`config.mk`:
```
export PLATFORM = ihp-sg13g2
export DESIGN_NAME = pipe_stage_buf
export DESIGN_NICKNAME = d
export VERILOG_FILES = /design/src/rtl/pipe_stage_buf.sv
export SDC_FILE = /design/constraint.sdc
export NUM_CORES = 1
export LEC_CHECK = 0
export ABC_AREA = 1
export BUFFER_PORTS_ARGS = -buffer_cell sg13g2_buf_4
export CAP_MARGIN = 30
export CORE_MARGIN = 20
export CORE_UTILIZATION = 50
export CTS_CLUSTER_SIZE = 6
export DETAILED_ROUTE_END_ITERATION = 8
export GPL_TIMING_DRIVEN = 1
export PLACE_DENSITY = 0.78
export SLEW_MARGIN = 40
export SYNTH_ARGS = -nofsm -noshare
export SYNTH_HDL_FRONTEND = slang
export SYNTH_SLANG_ARGS = --single-unit
```
`constraint.sdc`:
```
create_clock -name clk -period 1.3 [get_ports clk]
set_clock_uncertainty 0.1 [all_clocks]
set_input_delay 0.26 -clock clk [delete_from_list [all_inputs] [get_ports clk]]
set_output_delay 0.26 -clock clk [all_outputs]
set_load 0.01 [all_outputs]
```
`src/rtl/pipe_stage_buf.sv`:
```
// Pipeline stage register with a 2-entry skid buffer, valid/ready handshake,
// flush and a saturating stall counter. All outputs come straight from flops.
module pipe_stage_buf #(
  parameter int DATA_W = 32,
  parameter int NCH    = 5,
  parameter int TAG_W  = 5,
  parameter int CNT_W  = 16
) (
  input  logic                  clk,
  input  logic                  reset,
  input  logic                  flush,
  input  logic                  in_valid,
  output logic                  in_ready,
  input  logic [NCH*DATA_W-1:0] in_data,
  input  logic [TAG_W-1:0]      in_tag,
  output logic                  out_valid,
  input  logic                  out_ready,
  output logic [NCH*DATA_W-1:0] out_data,
  output logic [TAG_W-1:0]      out_tag,
  output logic [1:0]            occupancy,
  output logic [CNT_W-1:0]      stall_cnt
);

  localparam int W = NCH * DATA_W;

  typedef enum logic [1:0] {
    EMPTY = 2'd0,
    FULL1 = 2'd1,
    FULL2 = 2'd2
  } state_e;

  state_e             state_q, state_d;
  logic [W-1:0]       head_data_q, head_data_d;
  logic [TAG_W-1:0]   head_tag_q, head_tag_d;
  logic [W-1:0]       skid_data_q, skid_data_d;
  logic [TAG_W-1:0]   skid_tag_q, skid_tag_d;
  logic               out_valid_q, out_valid_d;
  logic               in_ready_q, in_ready_d;
  logic [CNT_W-1:0]   stall_cnt_q, stall_cnt_d;
  logic               accept_s;
  logic               consume_s;

  assign accept_s  = in_valid & in_ready_q;
  assign consume_s = out_valid_q & out_ready;

  // Next-state, entry movement and stall counter
  always_comb begin
    state_d     = state_q;
    head_data_d = head_data_q;
    head_tag_d  = head_tag_q;
    skid_data_d = skid_data_q;
    skid_tag_d  = skid_tag_q;

    if (flush) begin
      state_d     = EMPTY;
      head_data_d = '0;
      head_tag_d  = '0;
      skid_data_d = '0;
      skid_tag_d  = '0;
    end else begin
      case (state_q)
        EMPTY: begin
          if (accept_s) begin
            state_d     = FULL1;
            head_data_d = in_data;
            head_tag_d  = in_tag;
          end else begin
            state_d = EMPTY;
          end
        end
        FULL1: begin
          if (accept_s && consume_s) begin
            head_data_d = in_data;
            head_tag_d  = in_tag;
          end else if (accept_s) begin
            state_d     = FULL2;
            skid_data_d = in_data;
            skid_tag_d  = in_tag;
          end else if (consume_s) begin
            // head keeps its last value so out_data holds after draining
            state_d = EMPTY;
          end else begin
            state_d = FULL1;
          end
        end
        FULL2: begin
          if (consume_s) begin
            state_d     = FULL1;
            head_data_d = skid_data_q;
            head_tag_d  = skid_tag_q;
          end else begin
            state_d = FULL2;
          end
        end
        default: begin
          state_d = EMPTY;
        end
      endcase
    end

    out_valid_d = (state_d != EMPTY);
    in_ready_d  = (state_d != FULL2);

    if (out_valid_q && !out_ready && (stall_cnt_q != {CNT_W{1'b1}})) begin
      stall_cnt_d = stall_cnt_q + CNT_W'(1);
    end else begin
      stall_cnt_d = stall_cnt_q;
    end
  end

  // State and output registers with synchronous reset
  always_ff @(posedge clk) begin
    if (reset) begin
      state_q     <= EMPTY;
      head_data_q <= '0;
      head_tag_q  <= '0;
      skid_data_q <= '0;
      skid_tag_q  <= '0;
      out_valid_q <= 1'b0;
      in_ready_q  <= 1'b1;
      stall_cnt_q <= '0;
    end else begin
      state_q     <= state_d;
      head_data_q <= head_data_d;
      head_tag_q  <= head_tag_d;
      skid_data_q <= skid_data_d;
      skid_tag_q  <= skid_tag_d;
      out_valid_q <= out_valid_d;
      in_ready_q  <= in_ready_d;
      stall_cnt_q <= stall_cnt_d;
    end
  end

  assign in_ready  = in_ready_q;
  assign out_valid = out_valid_q;
  assign out_data  = head_data_q;
  assign out_tag   = head_tag_q;
  assign occupancy = state_q;
  assign stall_cnt = stall_cnt_q;

endmodule
```
==> reports/qor.txt, run 1 <==
area leader, netlist = dfrbpq_1
number of global-route vias before repair = 16.6k
DP Cell Count = 2660
final worst path period share = 1.26
first-pass GRT wire length = 120000 microns
Seq pwr share = 0.475
placed cell area = 0.0391 sq mm
antenna violations before repair = 0
CP Class = reg2reg
final hold viol count = 0
cell with the most instances after synthesis = a21oi_1
RSZ-0062 raised after global routing = true
Die Width = 281 microns
post-synthesis compound-gate area fraction = 0.263
Starting Density = 0.514
pre-CTS setup slack = -0.527 ns
Area Overhead vs Synth = 76.1%
post-synthesis simple-gate area fraction = 0.0674
largest family of logic cells by synthesized area = compound AO/OA/AOI/OAI gates
share of cells above drive strength 1 = 0.253
IO Pins = 355
total number of vias = 19.9k
largest net degree at the start of global routing = 17
die footprint = 0.0788 sq mm
vias per inst = 6.61
HP Class = in2reg
Fmax achieved = 0.608 GHz
CTS Buffer Depth = 3
synth warn = 1
Core ar. = 0.0564 sq mm
Syn Area/Cell = 16.2 sq um
root buffer cell = buf_8
Max FO, Critical Path = 5
failing checks = max-fanout violations, negative setup slack
Comb pwr share = 0.112
Startpoint Class = register
First-pass DRT Iterations = 5
Synth Register Bits = 350
Synth cell types = 25
Synth area leaders = dfrbpq_1, a21oi_1, o21ai_1
PwrDens = 627 mW/mm^2
Mapped Cells = 1786
final setup violation count = 322
mux share of post-synthesis cell area = 0
Post-synth top cells = a21oi_1, dfrbpq_1, o21ai_1, inv_1, nor2_1
Sw Pwr = 5920 uW
initial DRC count = 2026
nets = 3168
Seq/Total Area, Yosys = 0.592
status = complete, but fails checks
fin area = 0.0510 sq mm
Detailed Route WL = 110000 microns
Yosys top cell area share = 0.592
min cycle time layout = 1.64 ns
Worst-Margin Slew = 0.262 ns
Max VDD drop = 20600 uV
CTS tree = built
HPWL Detailed = 54500 microns
Final Max Tran Viols = 0
clock tree sinks = 350
grt total ovfl = 0
PnR Total Power = 32000 uW
Slew HR = 0.895
Hold Slack = 0.0579 ns
GRT Util Overall = 0.130
drt wl/cell = 36.7 microns
dominant synthesized flop cell = dfrbpq_1
non-filler cells, final = 3004
routability cong. = 0.575
Tapcells = 0
Die Span Y = 281 microns
DRC viols = 0
critical path data required time = 1.46 ns
static leakage = 1.04 uW
CTS Buf Count = 76
Routed Antenna Nets = 0
cell area after synthesis = 0.0290 sq mm
Max-Cap Viols = 0
worst skew pair latency = 0.39 ns
# diodes = 0
clock power share = 0.413
Worst Setup Slack, final = -0.343 ns
Critical Path AT = 1.80 ns
max-fanout violation count = 1
Power Internal = 26100 uW
IO buf count = 354
cell row count = 62
switching share of power = 0.185
nature of the critical path endpoint = register
XOR/XNOR share of the synthesized area = 0.00251
H-tree depth = 4
clock-pin transition on the worst setup and hold timing paths = 0.03 ns
==> worst max-delay path, cell delays in order (launching register included) <==
cell and delay, ns:
dfrbpq_1 0.21, inv_1 0.09, nor4_1 0.23, inv_1 0.12
nor3_2 0.14, nand4_1 0.14, buf_2 0.14, buf_1 0.11
nand3_1 0.07, nand2_1 0.06, nor2_1 0.11
==> registers in the layout (all words and copies together) (netlist names) <==
name         flops
in_ready         1
skid_data_q    160
out_tag          5
occupancy        2
stall_cnt       16
out_data       160
skid_tag_q       5
out_valid        1
==> cell type report <==
type	instances	area [sq um]
Clock buffer	83	3670
Clock inverter	1	10.9
Fill cell	1144	5350
Inverter	188	1040
Multi-Input combinational cell	1094	9900
Sequential cell	350	17200
Tie cell	350	2540
Timing Repair Buffer	938	16700
==> layer usage <==
metal,GRT usage,routed length [microns],vias up
Metal5,0,102,-
Metal4,0.00682,14200,23
Metal3,0.187,40000,1739
Metal2,0.345,56000,9678
Metal1,-,-,8428
==> final timing paths <==
| check | startpoint | endpoint | slack, ns | depth (start not counted) |
|---|---|---|---|---|
| hold reg to reg | skid_data_q[95] | skid_data_q[95] | 0.19 | 2 |
| hold / removal | in_data[43] | skid_data_q[43] | 0.06 | 3 |
| setup / recovery | stall_cnt[10] | stall_cnt[11] | -0.34 | 10 |
| setup reg to reg | stall_cnt[10] | stall_cnt[11] | -0.34 | 10 |
==> kinds of logic (layout without fill, tap and decap cells) <==
| kind of cell | Yosys count | after routing |
|---|---|---|
| AO/OA/AOI/OAI | 839 | 839 |
| XOR/XNOR | 5 | 5 |
| buffers and inverters | 341 | 1210 |
| flip-flops | 350 | 350 |
| other | 1 | 350 |
| AND/OR/NAND/NOR | 250 | 250 |
==> through the flow <==
| step | TNS, ns | utilization |
|---|---|---|
| finish | -29.40 | 0.905 |
| global route | -52.35 | 0.905 |
| CTS | -1.58 | 0.819 |
| detailed placement | -87.87 | 0.694 |
| global placement | -79.49 | 0.694 |
| floorplan | -0.544 | - |
==> power by group through the flow <==
stage / combinational (uW) / sequential [uW] / clock [uW]
2_1_floorplan: 710 / 15300 / 0
3_3_place_gp: 1950 / 15200 / 0
3_5_place_dp: 2000 / 15300 / 0
4_1_cts: 2460 / 15200 / 12800
5_1_grt: 3720 / 15200 / 13600
6_report: 3580 / 15200 / 13200
==> what timing repair did <==
action                                 4_1_cts  5_1_grt
setup endpoints to repair                  341      319
gates resized for setup                     69      350
setup buffers                               24       85
pin swaps                                   21      103
hold buffers                               164        1
endpoints found under the hold margin      305        2
==> layout by cell type (no fill, tap or decap), drive strengths merged <==
cell type / Yosys / layout
tiehi: 1 / 350
inv: 188 / 189
nand2b: 2 / 2
nor4: 1 / 1
o21ai: 332 / 332
buf: 153 / 856
dlygate4sd3: 0 / 165
and3: 1 / 1
nor2b: 6 / 6
nand3: 15 / 15
xor2: 1 / 1
nor3: 12 / 12
nand4: 3 / 3
dfrbpq: 350 / 350
xnor2: 4 / 4
nor2: 182 / 182
a21oi: 507 / 507
nand2: 28 / 28
(Power assumes the default switching activity.)
==> run 2: changes to the inputs <==
TNS_END_PERCENT = 30   (was default)
==> run 2 against run 1 <==
Compared with the run above:
- the run still ends with max-fanout violations, negative setup slack unresolved
- combinational power fell by 10%
- sequential share of layout area rose by 1.2 points
- register-to-register slack got worse by 0.31 ns
- non-clock buffer count fell by 5
- global-route usage rose by 0.54 points
- utilization fell by 3.1 points
- critical path depth did not move
- wire length fell by 5.3%
- largest cell class unchanged
==> reports/qor.txt, run 2 (synthesized netlist as in run 1, its figures left out) <==
status = complete, but fails checks
failing checks = max-fanout violations, negative setup slack
IO Pins = 355 (unchanged)
initial DRC count = 1573 (-22%)
Critical Path AT = 2.11 ns (+0.31 ns)
Sw Pwr = 5790 uW (-2.1%)
Die Width = 281 microns (unchanged)
vias per inst = 6.50 (-1.7%)
# diodes = 0 (unchanged)
HP Class = in2reg
Max-Cap Viols = 0 (unchanged)
total number of vias = 19.5k (-1.9%)
die footprint = 0.0788 sq mm (unchanged)
clock-pin transition on the worst setup and hold timing paths = 0.03 ns (about the same)
Tapcells = 0 (unchanged)
min cycle time layout = 1.95 ns (+0.307 ns)
Hold Slack = 0.132 ns (+0.0740 ns)
Layout fillers = 1333 (+17%)
register area = 0.0172 sq mm (unchanged)
HPWL Detailed = 55100 microns (+1.1%)
CTS Buf Count = 76 (unchanged)
CTS Buffer Depth = 3 (unchanged)
CP Class = reg2reg
root buffer cell = buf_8
nature of the critical path endpoint = register
cell row count = 62 (unchanged)
PwrDens = 641 mW/mm^2 (+2.2%)
CTS tree = built
clock tree sinks = 350 (unchanged)
final hold viol count = 0 (unchanged)
Core ar. = 0.0564 sq mm (unchanged)
critical path data required time = 1.46 ns (about the same)
CP delay by family, top = simple AND/OR/NAND/NOR gates
First-pass DRT Iterations = 5 (unchanged)
slowest CP cell = nand4_1
clock power share = 0.418 (+0.005)
Worst Setup Slack, final = -0.651 ns (-0.307 ns)
max-fanout violation count = 1 (unchanged)
number of global-route vias before repair = 17.1k (+2.8%)
most common cell after layout, fill and taps aside = a21oi_1
pre-CTS setup slack = -0.745 ns (-0.217 ns)
RSZ-0062 raised after global routing = true
TNS Setup = -21.99 ns (+7.41 ns)
IO buf count = 354 (unchanged)
Max FO, Critical Path = 5 (unchanged)
drt wl/cell = 34.8 microns (-5.1%)
routed length on Metal2 = 53900 microns (-3.8%)
final worst path period share = 1.50 (+0.237)
switching share of power = 0.183 (-0.00161)
grt total ovfl = 0 (unchanged)
non-filler cells, final = 2999 (-0.17%)
Startpoint Class = register
multi-input logic area = 0.00992 sq mm (+0.20%)
H-tree depth = 4 (unchanged)
Starting Density = 0.514 (unchanged)
worst skew pair latency = 0.39 ns (about the same)
share of cells above drive strength 1 = 0.250 (-0.00291)
Metal4 Routed Length = 12000 microns (-15%)
Power Internal = 25800 uW (-1.1%)
Die Span Y = 281 microns (unchanged)
Metal3 WL = 38400 microns (-3.8%)
Area Overhead vs Synth = 70.2%
Fmax achieved = 0.513 GHz (-16%)
CP Cell Sequence = nand3_1 > nor3_2 > nand4_1 > nor3_2 > nand4_1 > buf_4 > buf_8 > nand3_1 > nand2_1 > nor2_1
Routed Antenna Nets = 0 (unchanged)
Final Max Tran Viols = 0 (unchanged)
Max VDD drop = 13300 uV (-35%)
Slew HR = 0.887 (-0.00832)
PnR Total Power = 31600 uW (-1.3%)
Worst-Margin Slew = 0.283 ns (+0.0209 ns)
DRC viols = 0 (unchanged)
Seq pwr share = 0.481 (+0.006)
final setup violation count = 290 (-9.9%)
routability cong. = 0.576 (about the same)
Detailed Route WL = 104000 microns (-5.3%)
GRT Util Overall = 0.136 (+0.00541)
worst path bufs/invs = 2 (-2)
largest net degree at the start of global routing = 17 (unchanged)
first-pass GRT wire length = 125000 microns (+4.3%)
most frequent cells in the layout = a21oi_1, buf_4, tiehi
antenna violations before repair = 0 (unchanged)
max incr delay on CP = 0.23 ns (about the same)
DP Cell Count = 2670 (+0.38%)
nets = 3163 (-0.16%)
Comb pwr share = 0.102 (-0.010)
static leakage = 1.08 uW (+4.1%)
-- run 2: changes by cell type in the layout (fill, tap and decap cells not counted) --
cell / change
a21oi_1: -3
buf_1: +8
inv_4: +1
inv_2: -1
nand2_2: +1
a21oi_2: +3
dlygate4sd3_1: +1
buf_16: -56
buf_2: +13
buf_8: +20
nand2_1: -1
buf_4: +9
-- run 2: power groups by stage --
| stage | logic, uW | registers [uW] | clock network, uW |
|---|---|---|---|
| after floorplan | 710 | 15300 | 0 |
| after global routing | 3360 | 15200 | 13500 |
| after global placement | 1920 | 15300 | 0 |
| after CTS | 2450 | 15200 | 12800 |
| after detailed placement | 1980 | 15300 | 0 |
| final | 3210 | 15200 | 13200 |
-- run 2: what timing repair did --
action                                  in CTS  in global routing
setup buffers                               29                 54
hold buffers                               166                  0
endpoints found under the hold margin      298                  0
resized for setup                           77                215
endpoints found under the setup margin     326                326
pin swaps                                   19                 61
-- run 2: layout make-up --
class | count | area share
Sequential cell | 350 | 0.348
Timing Repair Buffer | 933 | 0.303
Multi-Input combinational cell | 1094 | 0.201
Clock buffer | 83 | 0.0744
Tie cell | 350 | 0.0515
Inverter | 188 | 0.0211
Clock inverter | 1 | 0.000221
-- run 2: tightest hold or removal path, cell delays in order --
cell	delay [ns]
buf_4	0.08
buf_1	0.14
nor2_1	0.09
-- run 2: per-stage QoR --
step	cell area [sq um]	utilization
2_1_floorplan	31500	-
3_3_place_gp	39300	0.697
3_5_place_dp	39300	0.698
4_1_cts	46500	0.825
5_1_grt	49300	0.875
6_report	49300	0.875
-- run 2: final timing paths --
check | cells after the start | from | slack (ns) | endpoint
min | 3 | reset | 0.13 | occupancy[1]
max | 10 | stall_cnt[0] | -0.65 | stall_cnt[0]
min reg2reg | 2 | skid_data_q[96] | 0.19 | skid_data_q[96]
max reg2reg | 10 | stall_cnt[0] | -0.65 | stall_cnt[0]
-- run 2: metal layers --
metal / vias up / share of wire / GRT usage
Metal1: 8400 / - / -
Metal2: 9474 / 0.52 / 0.362
Metal3: 1594 / 0.37 / 0.188
Metal4: 21 / 0.12 / 0.0133
Metal5: - / 0.00064 / 0
==> run 3: changes to the inputs <==
CORE_UTILIZATION = 51   (was 50)
CTS_BUF_LIST = sg13g2_buf_4 sg13g2_buf_8   (was default)
PLACE_DENSITY = 0.77   (was 0.78)
clock period = 2.2 ns   (was 1.3 ns; I/O delays follow)
==> run 3 against run 2 <==
Compared with the run above:
- final cell count decreased by 11%
- highest routed layer unchanged
- register-to-register slack gained 0.98 ns
- maximum frequency grew 4.2%
- utilization down 17 points
- die area shrank 1.7%
- critical endpoint is now out_data[2]
- critical path depth unchanged
- non-clock buffer count decreased by 333
- first-iteration DRC count decreased by 54%
- the run ends with max-fanout violations unresolved
- combinational power shrank 68%
- largest power group unchanged
- critical path type unchanged
==> reports/qor.txt, run 3 (synthesized netlist as in run 1, its figures left out) <==
CP delay by family, top = buffers and inverters
CTS Buf Count = 76 (unchanged)
# diodes = 0 (unchanged)
Tapcells = 0 (unchanged)
grt total ovfl = 0 (unchanged)
IO Pins = 355 (unchanged)
worst reg2reg startpoint = out_valid
critical path data required time = 2.29 ns (+0.83 ns)
failing checks = max-fanout violations
IO buf count = 354 (unchanged)
Sw Pwr = 2410 uW (-58%)
nets = 2830 (-11%)
GRT Util Overall = 0.109 (-0.0269)
DRC viols = 0 (unchanged)
Area Overhead vs Synth = 35.6%
status = complete, but fails checks
H-tree depth = 4 (unchanged)
final worst path period share = 0.851 (-0.650)
TNS Setup = 0 ns (+21.99 ns)
register area = 0.0171 sq mm (about the same)
vias per inst = 5.45 (-16%)
CTS tree = built
multi-input logic area = 0.00964 sq mm (-2.8%)
most frequent cells in the layout = a21oi_1, buf_4, dfrbpq_1, tiehi, o21ai_1
largest net degree at the start of global routing = 17 (unchanged)
final setup violation count = 0 (-100%)
PwrDens = 367 mW/mm^2 (-43%)
Detailed Route WL = 65600 microns (-37%)
HPWL Detailed = 53300 microns (-3.2%)
beginning of the worst hold path = skid_data_q[79]
# resized after CTS = 0 (-100%)
final hold viol count = 0 (unchanged)
max incr delay on CP = 0.22 ns (about the same)
worst reg2reg path endpoint = out_data[2]
Power Internal = 12000 uW (-53%)
antenna violations before repair = 0 (unchanged)
Final Max Tran Viols = 0 (unchanged)
most common cell after layout, fill and taps aside = a21oi_1
RSZ-0062 raised after global routing = false
Die Width = 278 microns (-0.84%)
clock-pin transition on the worst setup and hold timing paths = 0.03 ns (about the same)
root buffer cell = buf_8
final core occ = 0.704 (-0.171)
worst skew pair latency = 0.33 ns (-0.06 ns)
CP Class = reg2reg
Die Span Y = 278 microns (-0.84%)
Slew HR = 0.899 (+0.0121)
clock power share = 0.309 (-0.109)
slowest CP cell = dfrbpq_1
first-pass GRT wire length = 100000 microns (-20%)
Max FO, Critical Path = 8 (+3)
cell row count = 62 (unchanged)
clock tree sinks = 350 (unchanged)
CP Cell Sequence = nand2_1 > inv_1 > a21oi_1 > nor3_1 > buf_4 > buf_1 > buf_1 > buf_1 > o21ai_1 > a21oi_1
nature of the critical path endpoint = register
HP Class = reg2reg
Core ar. = 0.0558 sq mm (-1.0%)
reg2reg path depth = 10 (unchanged)
Fmax achieved = 0.534 GHz (+4.2%)
switching share of power = 0.167 (-0.0163)
Comb pwr share = 0.071 (-0.031)
Hold Buf Count CTS = 0 (-100%)
Critical Path AT = 1.96 ns (-0.15 ns)
Routed Antenna Nets = 0 (unchanged)
routability cong. = 0.580 (+0.83%)
Starting Density = 0.519 (+0.00518)
drt wl/cell = 24.6 microns (-29%)
initial DRC count = 717 (-54%)
Startpoint Class = register
setup bufs post-CTS = 0 (-100%)
min cycle time layout = 1.87 ns (-0.0795 ns)
max-fanout violation count = 1 (unchanged)
static leakage = 1.29 uW (+19%)
share of cells above drive strength 1 = 0.175 (-0.0744)
Worst Hold End = skid_data_q[79]
Max VDD drop = 11900 uV (-11%)
most used cell, CP = buf_1
Worst-Margin Slew = 0.253 ns (-0.0304 ns)
number of global-route vias before repair = 14.9k (-13%)
CTS Buffer Depth = 3 (unchanged)
Layout fillers = 2628 (+97%)
First-pass DRT Iterations = 4 (-1)
total number of vias = 14.5k (-26%)
die footprint = 0.0775 sq mm (-1.7%)
Seq pwr share = 0.620 (+0.139)
worst reg2reg setup slack = 0.33 ns (+0.98 ns)
worst path bufs/invs = 5 (+3)
hold path cells = 2 (-1)
Max-Cap Viols = 0 (unchanged)
run 3: worst max-delay path by stage:
stage | end | slack (ns) | cells after the start | startpoint
floorplan | skid_data_q[100] | 0.73 | 10 | out_ready
global placement | out_data[2] | 0.28 | 10 | out_ready
detailed placement | out_data[2] | 0.17 | 11 | out_ready
CTS | out_data[2] | 0.36 | 10 | out_valid
global route | out_data[2] | 0.19 | 10 | out_valid
finish | out_data[2] | 0.33 | 10 | out_valid
run 3: through the flow:
stage          cells  total power, uW  hold slack (ns)  cell area, sq um  setup WS [ns]
2_1_floorplan   2135             9440            0.169             31500          0.727
3_3_place_gp    2581            10000            0.178             37400          0.278
3_5_place_dp    2582            10000            0.182             37400          0.168
4_1_cts         2664            14400            0.164             39300          0.356
5_1_grt         2664            14800            0.159             39300          0.192
6_report        2664            14400            0.186             39300          0.329
run 3: power by group through the flow:
stage | sequential (uW) | combinational [uW] | clock (uW)
5_1_grt | 8950 | 1130 | 4740
2_1_floorplan | 9020 | 420 | 0
4_1_cts | 8940 | 1010 | 4480
3_3_place_gp | 9010 | 985 | 0
3_5_place_dp | 9020 | 1010 | 0
6_report | 8940 | 1030 | 4460
run 3: layer usage:
metal   global-route usage  wire, microns
Metal2               0.270          35200
Metal3               0.172          28500
Metal4             0.00323           1890
Metal5                   0              1
run 3: worst register-to-register path, stage by stage, from the launching register on:
cell and delay [ns]:
dfrbpq_1 0.22, nand2_1 0.12, inv_1 0.11, a21oi_1 0.11, nor3_1 0.14, buf_4 0.17
buf_1 0.13, buf_1 0.20, buf_1 0.21, o21ai_1 0.11, a21oi_1 0.11
run 3: final cells by class:
class | instances | share of cell area
Sequential cell | 350 | 0.437
Multi-Input combinational cell | 1094 | 0.245
Timing Repair Buffer | 600 | 0.178
Tie cell | 350 | 0.0647
Clock buffer | 81 | 0.0486
Inverter | 188 | 0.0261
Clock inverter | 1 | 0.000277
